File: src/rtl/merge_2way.sv
// Two-way merge of sorted runs pulled from FIFOs A and B into one downstream
// FIFO. Each start merges exactly RUN_LEN elements from each side, emitting
// them in non-decreasing unsigned order; equal keys are taken from A first.
//
// state    | meaning
// ---------+---------------------------------------------------------------
// IDLE     | waiting for start, all handshakes idle
// MERGE    | both runs still have elements left; compare heads each cycle
// DRAIN_A  | run B finished, forward the remainder of run A
// DRAIN_B  | run A finished, forward the remainder of run B
// DONE     | one-cycle completion pulse, then back to IDLE
module merge_2way #(
    parameter int WIDTH   = 8,
    parameter int RUN_LEN = 4
) (
    input  logic             clk,
    input  logic             rst_n,
    input  logic             start,
    input  logic             a_empty,
    input  logic [WIDTH-1:0] a_data,
    output logic             a_pop_req_n,
    input  logic             b_empty,
    input  logic [WIDTH-1:0] b_data,
    output logic             b_pop_req_n,
    input  logic             out_full,
    output logic             push_req_n,
    output logic [WIDTH-1:0] data_out,
    output logic             busy,
    output logic             done
);

    localparam int            CW      = $clog2(RUN_LEN + 1);
    localparam logic [CW-1:0] RUN_END = CW'(RUN_LEN);

    typedef enum logic [2:0] {
        S_IDLE,
        S_MERGE,
        S_DRAIN_A,
        S_DRAIN_B,
        S_DONE
    } state_t;

    state_t        state_q, state_d;
    logic [CW-1:0] cnt_a_q, cnt_a_d;
    logic [CW-1:0] cnt_b_q, cnt_b_d;
    logic [CW-1:0] cnt_a_inc, cnt_b_inc;
    logic          take_a, take_b;

    assign cnt_a_inc = cnt_a_q + CW'(1);
    assign cnt_b_inc = cnt_b_q + CW'(1);

    // State and per-side element counters; reset abandons any run in flight.
    always_ff @(posedge clk or negedge rst_n) begin
        if (!rst_n) begin
            state_q <= S_IDLE;
            cnt_a_q <= '0;
            cnt_b_q <= '0;
        end else begin
            state_q <= state_d;
            cnt_a_q <= cnt_a_d;
            cnt_b_q <= cnt_b_d;
        end
    end

    // Select the transfer source for this cycle and compute the next state.
    // A transfer only happens when its head is valid and downstream has room,
    // so a pop is always paired with a push in the same cycle.
    always_comb begin
        state_d = state_q;
        cnt_a_d = cnt_a_q;
        cnt_b_d = cnt_b_q;
        take_a  = 1'b0;
        take_b  = 1'b0;
        case (state_q)
            S_IDLE: begin
                if (start) begin
                    state_d = S_MERGE;
                    cnt_a_d = '0;
                    cnt_b_d = '0;
                end
            end
            S_MERGE: begin
                if (!a_empty && !b_empty && !out_full) begin
                    if (a_data <= b_data) begin
                        take_a  = 1'b1;
                        cnt_a_d = cnt_a_inc;
                        if (cnt_a_inc == RUN_END) state_d = S_DRAIN_B;
                    end else begin
                        take_b  = 1'b1;
                        cnt_b_d = cnt_b_inc;
                        if (cnt_b_inc == RUN_END) state_d = S_DRAIN_A;
                    end
                end
            end
            S_DRAIN_A: begin
                // The count guard keeps a run from ever over-popping its FIFO.
                if (!a_empty && !out_full && (cnt_a_q != RUN_END)) begin
                    take_a  = 1'b1;
                    cnt_a_d = cnt_a_inc;
                    if ((cnt_a_inc == RUN_END) && (cnt_b_q == RUN_END)) state_d = S_DONE;
                end
            end
            S_DRAIN_B: begin
                if (!b_empty && !out_full && (cnt_b_q != RUN_END)) begin
                    take_b  = 1'b1;
                    cnt_b_d = cnt_b_inc;
                    if ((cnt_b_inc == RUN_END) && (cnt_a_q == RUN_END)) state_d = S_DONE;
                end
            end
            S_DONE: begin
                state_d = S_IDLE;
            end
            default: begin
                state_d = S_IDLE;
            end
        endcase
    end

    // Handshake outputs; data_out is held at zero whenever nothing is pushed.
    always_comb begin
        a_pop_req_n = ~take_a;
        b_pop_req_n = ~take_b;
        push_req_n  = ~(take_a | take_b);
        data_out    = '0;
        if (take_a)      data_out = a_data;
        else if (take_b) data_out = b_data;
        busy        = (state_q != S_IDLE);
        done        = (state_q == S_DONE);
    end

endmodule

File: config.mk
export PLATFORM = ihp-sg13g2
export DESIGN_NAME = merge_2way
export DESIGN_NICKNAME = d
export VERILOG_FILES = /design/src/rtl/merge_2way.sv
export SDC_FILE = /design/constraint.sdc
export NUM_CORES = 1
export LEC_CHECK = 0
export ABC_CLOCK_PERIOD_IN_PS = 2100
export BUFFER_PORTS_ARGS = -buffer_cell sg13g2_buf_2
export CORE_AREA = 18 18 81 84
export DETAILED_ROUTE_END_ITERATION = 8
export DIE_AREA = 0 0 99 102
export PLACE_DENSITY = 0.71
export RECOVER_POWER = 25
export SLEW_MARGIN = 20
export SYNTH_ARGS = -nofsm -noshare
export SYNTH_HDL_FRONTEND = slang
export SYNTH_SLANG_ARGS = --single-unit
export TNS_END_PERCENT = 30
File: constraint.sdc
create_clock -name clk -period 2.1 [get_ports clk]
set_input_delay 0.42 -clock clk [delete_from_list [all_inputs] [get_ports clk]]
set_output_delay 0.42 -clock clk [all_outputs]
set_load 0.01 [all_outputs]
==> flow_summary_export.csv, run 1 <==
group,metric,value,unit
outcome,status,"complete, no violations",
worst_setup_path,endpoint_kind,"primary output",
global_route,antenna_found_initial,0,
die,die_w,99,um
worst_setup_path,r2r_cells,7,
routing,wl_per_cell,21.7,um
flow_run,drv_cap,0,
sta,fin_crit_sh,0.934,
logic_synthesis,synth_area_per_cell,11.9,um2
routing,drc,0,
worst_setup_path,cp.arrival,1540,ps
global_route,grt_pass1_wl,6.67,mm
global_route,grt_pass1_vias,1089,
logic_synthesis,ys_seq_elements,9,
cells_and_area,area_growth_syn_to_layout,19.1,%
worst_setup_path,crit_slowest_cell,"and4_1",
clock_tree,htreeDepth,1,
sta,setup_tns,0,ps
worst_setup_path,crit_type,"input port to primary output",
worst_hold_path,hp-class,"register to register",
routing,drt-metal2-wl,2.34,mm
sta,fin_skew,6.64,ps
worst_setup_path,path_cells,"buf_2, inv_1, o21ai_1, and4_1, o21ai_1, o21ai_1, buf_1, nand2_1, o21ai_1, buf_2",
clock_tree,cts_tree,"built",
cells_and_area,fillers,257,
die,io_pins,35,
placed_design,dp_hpwl,3.52,mm
clock_tree,cts_sinks,9,
sta,fin_ws,139,ps
placed_design,place_congestion,0.562,
routing,initialDrtViolationCount,108,
power_and_ir_drop,powerDensity,345,mW/mm2
clock_tree,worstSkewPairLatency,160,ps
logic_synthesis,synth_top_area_cell,"dfrbpq_1",
cells_and_area,layout-drive-gt1-share,0.226,
sta,final_hold_viol_count,0,
power_and_ir_drop,vdd_drop_max,1.64,mV
routing,metal4_length,98,um
clock_tree,cts_resized,0,
worst_setup_path,critPathBufInv,4,
global_route,grt_use_total,0.0587,
worst_setup_path,critPathLaunchType,"input port",
cells_and_area,n_antenna_cell,0,
worst_setup_path,crit_top_cell,"o21ai_1",
sta,worst_pin_slew,350,ps
die,tapCellCount,0,
routing,drt_first_pass_iters,4,
worst_hold_path,hold_depth,1,
worst_setup_path,worst_path_dominant_cell_family,"compound AO/OA/AOI/OAI gates",
routing,ant_nets,0,
global_route,grt_max_degree,9,
power_and_ir_drop,p_leak,0.124,uW
routing,metal3WireLength,1.69,mm
sta,fmax,510,MHz
logic_synthesis,synth_area_leaders,"dfrbpq_1, o21ai_1, nand2_1",
clock_tree,cts_root_buffer,"buf_2",
cells_and_area,fin_util,0.529,
worst_setup_path,path_depth,10,
cells_and_area,fin_nets,213,
logic_synthesis,seq_area_frac_synth,0.248,
worst_setup_path,worstPathRequired,1680,ps
placed_design,io_buffers,34,
sta,slew_headroom,0.860,
sta,rsz0062_at_grt,"no",
sta,slew_violations,0,
clock_tree,postCtsSetupRepairBufs,0,
sta,drv_fanout,0,
clock_tree,clk_path_buf_depth,2,
routing,via_per_inst,5.81,
global_route,grt.overflow.total,0,
routing,via_count,1104,
logic_synthesis,synth_cell_types,31,
clock_tree,cts_inserted_buffers,3,
die,die_h,102,um
logic_synthesis,syn_area,0.00178,mm2
die,row_count,17,
worst_setup_path,crit_fanout,6,
logic_synthesis,synth_top_area_frac,0.248,
worst_setup_path,cp_slowest_stage_delay,230,ps
sta,setup_viol,0,
sta,fin_crit,1960,ps
logic_synthesis,ys_warn_count,1,
clock_tree,clk_pin_slew_worst_paths,50,ps
logic_synthesis,syn_nets,172,
die,die_area,0.0101,mm2
die,start_util,0.444,
placed_design,place_ws,62.6,ps
routing,wirelength,4.12,mm
logic_synthesis,syn_inst,150,
die,coreArea,0.00401,mm2
clock_tree,postCtsHoldBufs,0,
[stage by stage]
stage | instance area [um2] | hold slack [ps] | std cells | power, uW
2_1_floorplan | 1780 | 297 | 150 | 585
3_3_place_gp | 2080 | 320 | 186 | 650
3_5_place_dp | 2080 | 317 | 186 | 663
4_1_cts | 2110 | 333 | 190 | 729
5_1_grt | 2120 | 346 | 190 | 781
6_report | 2120 | 331 | 190 | 731
[cells in the final DEF (no fill, tap or decap), types with 5 or more instances in the layout]
cell / count
inv_1: 16
buf_1: 6
nand2_1: 19
dfrbpq_1: 9
nand3_1: 8
nor2_1: 17
o21ai_1: 21
buf_2: 37
a21oi_1: 5
a21o_1: 8
[where the power goes]
group / switching (uW) / internal [uW]
sequential: 40.2 / 310
clock: 35.9 / 29.8
combinational: 172 / 143
[registers in the layout (all words and copies together) (netlist names)]
register / cells
state_q: 3
cnt_b_q: 3
cnt_a_q: 3
[synth_stat cells, drive strengths merged]
cell type,instances
o21ai,21
nand2,19
nor2,17
inv,15
dfrbpq,9
a21o,8
nand3,8
a21oi,6
nor2b,6
nand2b,5
and2,4
buf,4
or2,4
xor2,4
mux2,3
a221oi,2
a22oi,2
and3,2
nand4,2
nor3,2
or3,2
xnor2,2
and4,1
nor4,1
or4,1
[final cells by class]
type,count,area (um2),area share
clock inverter,1,5.44,0.00257
timing repair buffer,40,352,0.166
multi-input combinational,122,1210,0.572
sequential,9,441,0.208
clock buffer,3,27.2,0.0128
inverter,15,81.6,0.0385
[final timing paths]
path                                to  slack [ps]  startpoint
max                        data_out[7]         140   b_data[6]
min                         cnt_b_q[2]         330  cnt_b_q[2]
max reg2reg                 cnt_a_q[1]         690  state_q[0]
min reg2reg                 cnt_b_q[2]         330  cnt_b_q[2]
max in group asynchronous   state_q[1]        1380       rst_n
min in group asynchronous   cnt_b_q[2]         490       rst_n
[metal layers]
layer   part of all wire  GRT usage  vias up
Metal3              0.41     0.0799       24
Metal4             0.024          0        0
Metal1                 -          -      591
Metal2              0.57      0.164      489
Metal5                 0          0        -
[cell families (layout without fill, tap and decap cells)]
group,count (synthesis),in the layout,synth area share
AND/OR/NAND/NOR,74,74,0.369
AO/OA/AOI/OAI,39,39,0.226
buffers and inverters,19,59,0.0775
flip-flops,9,9,0.248
XOR/XNOR,6,6,0.0489
multiplexers,3,3,0.0306
Power figures use the tool's default switching activity.
==> inputs of run 2 (changes only) <==
--- a/config.mk
+++ b/config.mk
@@ -5,12 +5,12 @@
 export SDC_FILE = /design/constraint.sdc
 export NUM_CORES = 1
 export LEC_CHECK = 0
-export ABC_CLOCK_PERIOD_IN_PS = 2100
+export ABC_CLOCK_PERIOD_IN_PS = 2000
 export BUFFER_PORTS_ARGS = -buffer_cell sg13g2_buf_2
-export CORE_AREA = 18 18 81 84
+export CORE_MARGIN = 18
+export CORE_UTILIZATION = 44
 export DETAILED_ROUTE_END_ITERATION = 8
-export DIE_AREA = 0 0 99 102
-export PLACE_DENSITY = 0.71
+export PLACE_DENSITY = 0.69
 export RECOVER_POWER = 25
 export SLEW_MARGIN = 20
 export SYNTH_ARGS = -nofsm -noshare
==> constraint.sdc (replaced) <==
create_clock -name clk -period 2 [get_ports clk]
set_input_delay 0.4 -clock clk [delete_from_list [all_inputs] [get_ports clk]]
set_output_delay 0.4 -clock clk [all_outputs]
set_load 0.01 [all_outputs]
==> flow_summary_export.csv, run 2 (synthesis results as in run 1) <==
group,metric,value,unit
worst_setup_path,path_cells,"buf_2, inv_1, a22oi_1, and4_1, o21ai_1, o21ai_1, buf_1, nand2_1, o21ai_1, buf_2",
cells_and_area,area_growth_syn_to_layout,19.5,%
power_and_ir_drop,vdd_drop_max,4.59,mV
worst_setup_path,cp_slowest_stage_delay,230,ps
routing,wl_per_cell,20.7,um
worst_setup_path,crit_slowest_cell,"and4_1",
worst_setup_path,critPathLaunchType,"input port",
sta,rsz0062_at_grt,"no",
sta,worst_pin_slew,299,ps
clock_tree,cts_sinks,9,
global_route,antenna_found_initial,0,
cells_and_area,layout-drive-gt1-share,0.225,
die,tapCellCount,0,
sta,slew_violations,0,
die,die_h,99.6,um
power_and_ir_drop,powerDensity,359,mW/mm2
global_route,grt_pass1_vias,1078,
routing,via_per_inst,5.63,
power_and_ir_drop,p_leak,0.114,uW
placed_design,place_ws,53.2,ps
clock_tree,cts_root_buffer,"buf_2",
flow_run,drv_cap,0,
cells_and_area,layout_commonest_cell,"buf_2",
worst_setup_path,crit_type,"input port to primary output",
clock_tree,cts_resized,0,
sta,setup_tns,0,ps
clock_tree,postCtsSetupRepairBufs,0,
routing,ant_nets,0,
sta,setup_viol,0,
worst_setup_path,crit_fanout,7,
die,io_pins,35,
worst_setup_path,worstPathRequired,1600,ps
die,coreArea,0.00383,mm2
routing,drc,0,
worst_setup_path,crit_top_cell,"o21ai_1",
sta,fin_crit,1870,ps
sta,fin_ws,135,ps
outcome,status,"complete, no violations",
placed_design,dp_hpwl,3.43,mm
global_route,grt_max_degree,9,
cells_and_area,reg_top3,"cnt_a_q: 3 flops, cnt_b_q: 3 flops, state_q: 3 flops",
clock_tree,cts_tree,"built",
routing,initialDrtViolationCount,83,
worst_setup_path,critPathBufInv,4,
worst_hold_path,hp-class,"register to register",
placed_design,io_buffers,34,
clock_tree,clk_pin_slew_worst_paths,60,ps
global_route,grt_pass1_wl,6.33,mm
global_route,grt.overflow.total,0,
sta,drv_fanout,0,
clock_tree,htreeDepth,1,
die,row_count,16,
die,die_w,99.6,um
cells_and_area,fillers,244,
routing,drt_first_pass_iters,4,
cells_and_area,fin_util,0.555,
clock_tree,clk_path_buf_depth,2,
sta,fin_crit_sh,0.933,
sta,fin_skew,0.431,ps
global_route,grt_use_total,0.0573,
cells_and_area,n_antenna_cell,0,
sta,final_hold_viol_count,0,
clock_tree,worstSkewPairLatency,160,ps
routing,wirelength,3.95,mm
routing,via_count,1076,
die,die_area,0.00992,mm2
clock_tree,cts_inserted_buffers,3,
worst_setup_path,endpoint_kind,"primary output",
worst_setup_path,worst_path_dominant_cell_family,"buffers and inverters",
worst_setup_path,cp.arrival,1470,ps
cells_and_area,fin_nets,214,
clock_tree,postCtsHoldBufs,0,
sta,slew_headroom,0.881,
sta,fmax,536,MHz
placed_design,place_congestion,0.567,
die,start_util,0.464,
cells_and_area,final_cell_mix,"buf_2, o21ai_1, nand2_1",
[run 2: cell type report]
class                      instances  area (um2)  share of cell area
timing repair buffer              41         359               0.169
sequential                         9         441               0.207
clock buffer                       3        27.2              0.0128
multi-input combinational        122        1210               0.570
inverter                          15        81.6              0.0384
clock inverter                     1        5.44             0.00256
[run 2: routing by layer]
layer / wire, um / vias up / global-route usage
Metal1: - / 595 / -
Metal4: 41 / 0 / 0
Metal2: 2250 / 473 / 0.153
Metal5: 0 / - / 0
Metal3: 1660 / 8 / 0.0851
[run 2: final timing paths]
path,startpoint,to,slack [ps],depth (start not counted)
worst min-delay path,cnt_a_q[0],cnt_a_q[0],330,1
min in group asynchronous,rst_n,cnt_b_q[2],480,1
worst max register to register,state_q[1],cnt_b_q[2],620,9
worst max-delay path,b_data[6],data_out[2],130,10
max in group asynchronous,rst_n,cnt_a_q[2],1290,2
worst min register to register,cnt_a_q[0],cnt_a_q[0],330,1
[run 2: metrics by stage]
step	instance area [um2]	total power (uW)	cells	hold slack, ps
final	2130	763	191	335
after global routing	2130	817	191	356
after CTS	2120	764	191	337
after detailed placement	2080	693	187	321
after global placement	2080	682	187	318
after floorplan	1780	614	150	297
[run 2: power by group]
part | internal [uW] | switching (uW) | total [uW]
registers | 325 | 40.2 | 365
logic | 150 | 176 | 326
clock network | 31.3 | 39.6 | 71.0
total | 507 | 256 | 763
==> inputs of run 3 (changes only) <==
==> constraint.sdc (replaced) <==
create_clock -name clk -period 2 [get_ports clk]
set_input_delay 0.4 -clock clk [delete_from_list [all_inputs] [get_ports clk]]
set_output_delay 0.4 -clock clk [all_outputs]
set_load 0.02 [all_outputs]
==> flow_summary_export.csv, run 3 (synthesis results as in run 1) <==
group,metric,value,unit
outcome,status,"complete, no violations",
worst_setup_path,r2r_cells,7,
power_and_ir_drop,p_total,774,uW
sta,fin_ws,91.1,ps
worst_hold_path,min_from,"cnt_b_q[2]",
sta,drv_fanout,0,
cells_and_area,fillers,232,
clock_tree,cts_inserted_buffers,3,
die,die_h,99.6,um
sta,fmax,524,MHz
power_and_ir_drop,p_comb_frac,0.436,
power_and_ir_drop,powerDensity,358,mW/mm2
cells_and_area,fin_nets,218,
clock_tree,clk_pin_slew_worst_paths,60,ps
clock_tree,cts_sinks,9,
worst_setup_path,r2r_start,"state_q[0]",
worst_hold_path,hp-class,"register to register",
routing,via_count,1115,
global_route,grt_pass1_vias,1054,
placed_design,place_congestion,0.572,
clock_tree,cts_tree,"built",
global_route,antenna_found_initial,0,
die,io_pins,35,
power_and_ir_drop,p_clk_frac,0.093,
cells_and_area,n_antenna_cell,0,
power_and_ir_drop,power.switching,264,uW
routing,drt_first_pass_iters,4,
placed_design,io_buffers,34,
routing,metal4_length,137,um
routing,highest_layer,"Metal4",
power_and_ir_drop,p_leak,0.115,uW
sta,final_hold_viol_count,0,
sta,setup_viol,0,
cells_and_area,layout-drive-gt1-share,0.231,
sta,rsz0062_at_grt,"no",
worst_setup_path,r2r_end,"cnt_a_q[1]",
sta,slew_violations,0,
worst_setup_path,worstPathRequired,1600,ps
die,tapCellCount,0,
die,coreArea,0.00383,mm2
routing,metal3WireLength,1.68,mm
worst_setup_path,crit_top_cell,"o21ai_1",
placed_design,dp_cells,186,
global_route,grt_pass1_wl,6.16,mm
routing,via_per_inst,5.72,
worst_setup_path,startpoint,"b_data[7]",
routing,wirelength,3.92,mm
die,die_area,0.00992,mm2
power_and_ir_drop,sw_frac_of_total,0.341,
sta,slew_headroom,0.879,
sta,fin_skew,2.63,ps
cells_and_area,fin_cells,195,
cells_and_area,reg_top3,"cnt_a_q: 3 flops, cnt_b_q: 3 flops, state_q: 3 flops",
die,row_count,16,
worst_setup_path,cp.arrival,1510,ps
power_and_ir_drop,p_seq_frac,0.471,
power_and_ir_drop,p_int,510,uW
placed_design,dp_hpwl,3.32,mm
worst_setup_path,crit_fanout,7,
routing,ant_nets,0,
sta,fin_crit,1910,ps
placed_design,place_ws,77.5,ps
die,start_util,0.464,
die,die_w,99.6,um
worst_setup_path,rrSetupSlack,670,ps
worst_setup_path,setup.worst_path.end,"data_out[1]",
sta,worst_pin_slew,303,ps
cells_and_area,layout_commonest_cell,"buf_2",
worst_setup_path,critPathLaunchType,"input port",
routing,initialDrtViolationCount,128,
worst_setup_path,path_cells,"buf_2, inv_1, a22oi_1, and4_2, o21ai_1, o21ai_1, buf_4, nand2_1, o21ai_1, buf_2",
worst_setup_path,endpoint_kind,"primary output",
routing,drt-metal2-wl,2.10,mm
worst_setup_path,cp_slowest_stage_delay,240,ps
cells_and_area,final_cell_mix,"buf_2, o21ai_1, nand2_1",
clock_tree,worstSkewPairLatency,160,ps
worst_setup_path,crit_slowest_cell,"and4_2",
clock_tree,htreeDepth,1,
sta,setup_tns,0,ps
cells_and_area,area_growth_syn_to_layout,21.4,%
global_route,grt_max_degree,9,
clock_tree,clk_path_buf_depth,2,
worst_setup_path,crit_type,"input port to primary output",
clock_tree,cts_root_buffer,"buf_2",
cells_and_area,fin_util,0.564,
routing,wl_per_cell,20.1,um
flow_run,drv_cap,0,
global_route,grt_use_total,0.0570,
global_route,grt.overflow.total,0,
sta,fin_crit_sh,0.954,
power_and_ir_drop,vdd_drop_max,2.50,mV
routing,drc,0,
-- run 3: cell count changes in the layout (fill, tap and decap cells not counted), sizes merged --
cell,before,now
buf,44,48
-- run 3: layer usage --
layer | vias to the layer above | GRT usage
Metal2 | 482 | 0.152
Metal1 | 602 | -
Metal3 | 31 | 0.0843
Metal4 | 0 | 0
Metal5 | - | 0
-- run 3: worst min-delay path by stage --
| stage | cells past startpoint | to |
|---|---|---|
| after floorplan | 1 | cnt_a_q[0] |
| after detailed placement | 1 | cnt_b_q[2] |
| final | 1 | cnt_b_q[2] |
| after global routing | 1 | cnt_b_q[2] |
| after global placement | 1 | cnt_b_q[2] |
| after CTS | 1 | cnt_b_q[2] |
-- run 3: worst max-delay path, delay by kind of cell --
kind | cells | cell delay (ps)
compound gates | 4 | 420
buf+inv | 4 | 390
simple gates | 2 | 300
-- run 3: metrics by stage --
step / cell area (um2) / hold WS, ps
after floorplan: 1780 / 297
after CTS: 2120 / 337
final: 2160 / 333
after global routing: 2160 / 354
after detailed placement: 2090 / 321
after global placement: 2090 / 318
-- run 3: final cells by class --
cell class,count,area (um2),area share
Multi-Input combinational cell,122,1200,0.557
Sequential cell,9,441,0.204
Timing Repair Buffer,45,401,0.186
Inverter,15,83.5,0.0386
Clock buffer,3,27.2,0.0126
Clock inverter,1,5.44,0.00252
-- run 3: power groups by stage --
stage | Combinational (uW) | Sequential [uW] | Clock, uW
after floorplan | 270 | 354 | 0
after global placement | 326 | 368 | 0
after detailed placement | 333 | 370 | 0
after CTS | 335 | 365 | 73.9
after global routing | 377 | 371 | 81.3
final | 338 | 365 | 71.7
-- run 3: repair_timing --
action | 4_1_cts | 5_1_grt
setup endpoints to repair | 0 | 7
hold buffers | 0 | 0
resized for setup | 0 | 2
setup buffers | 0 | 5
hold endpoints to repair | 0 | 0
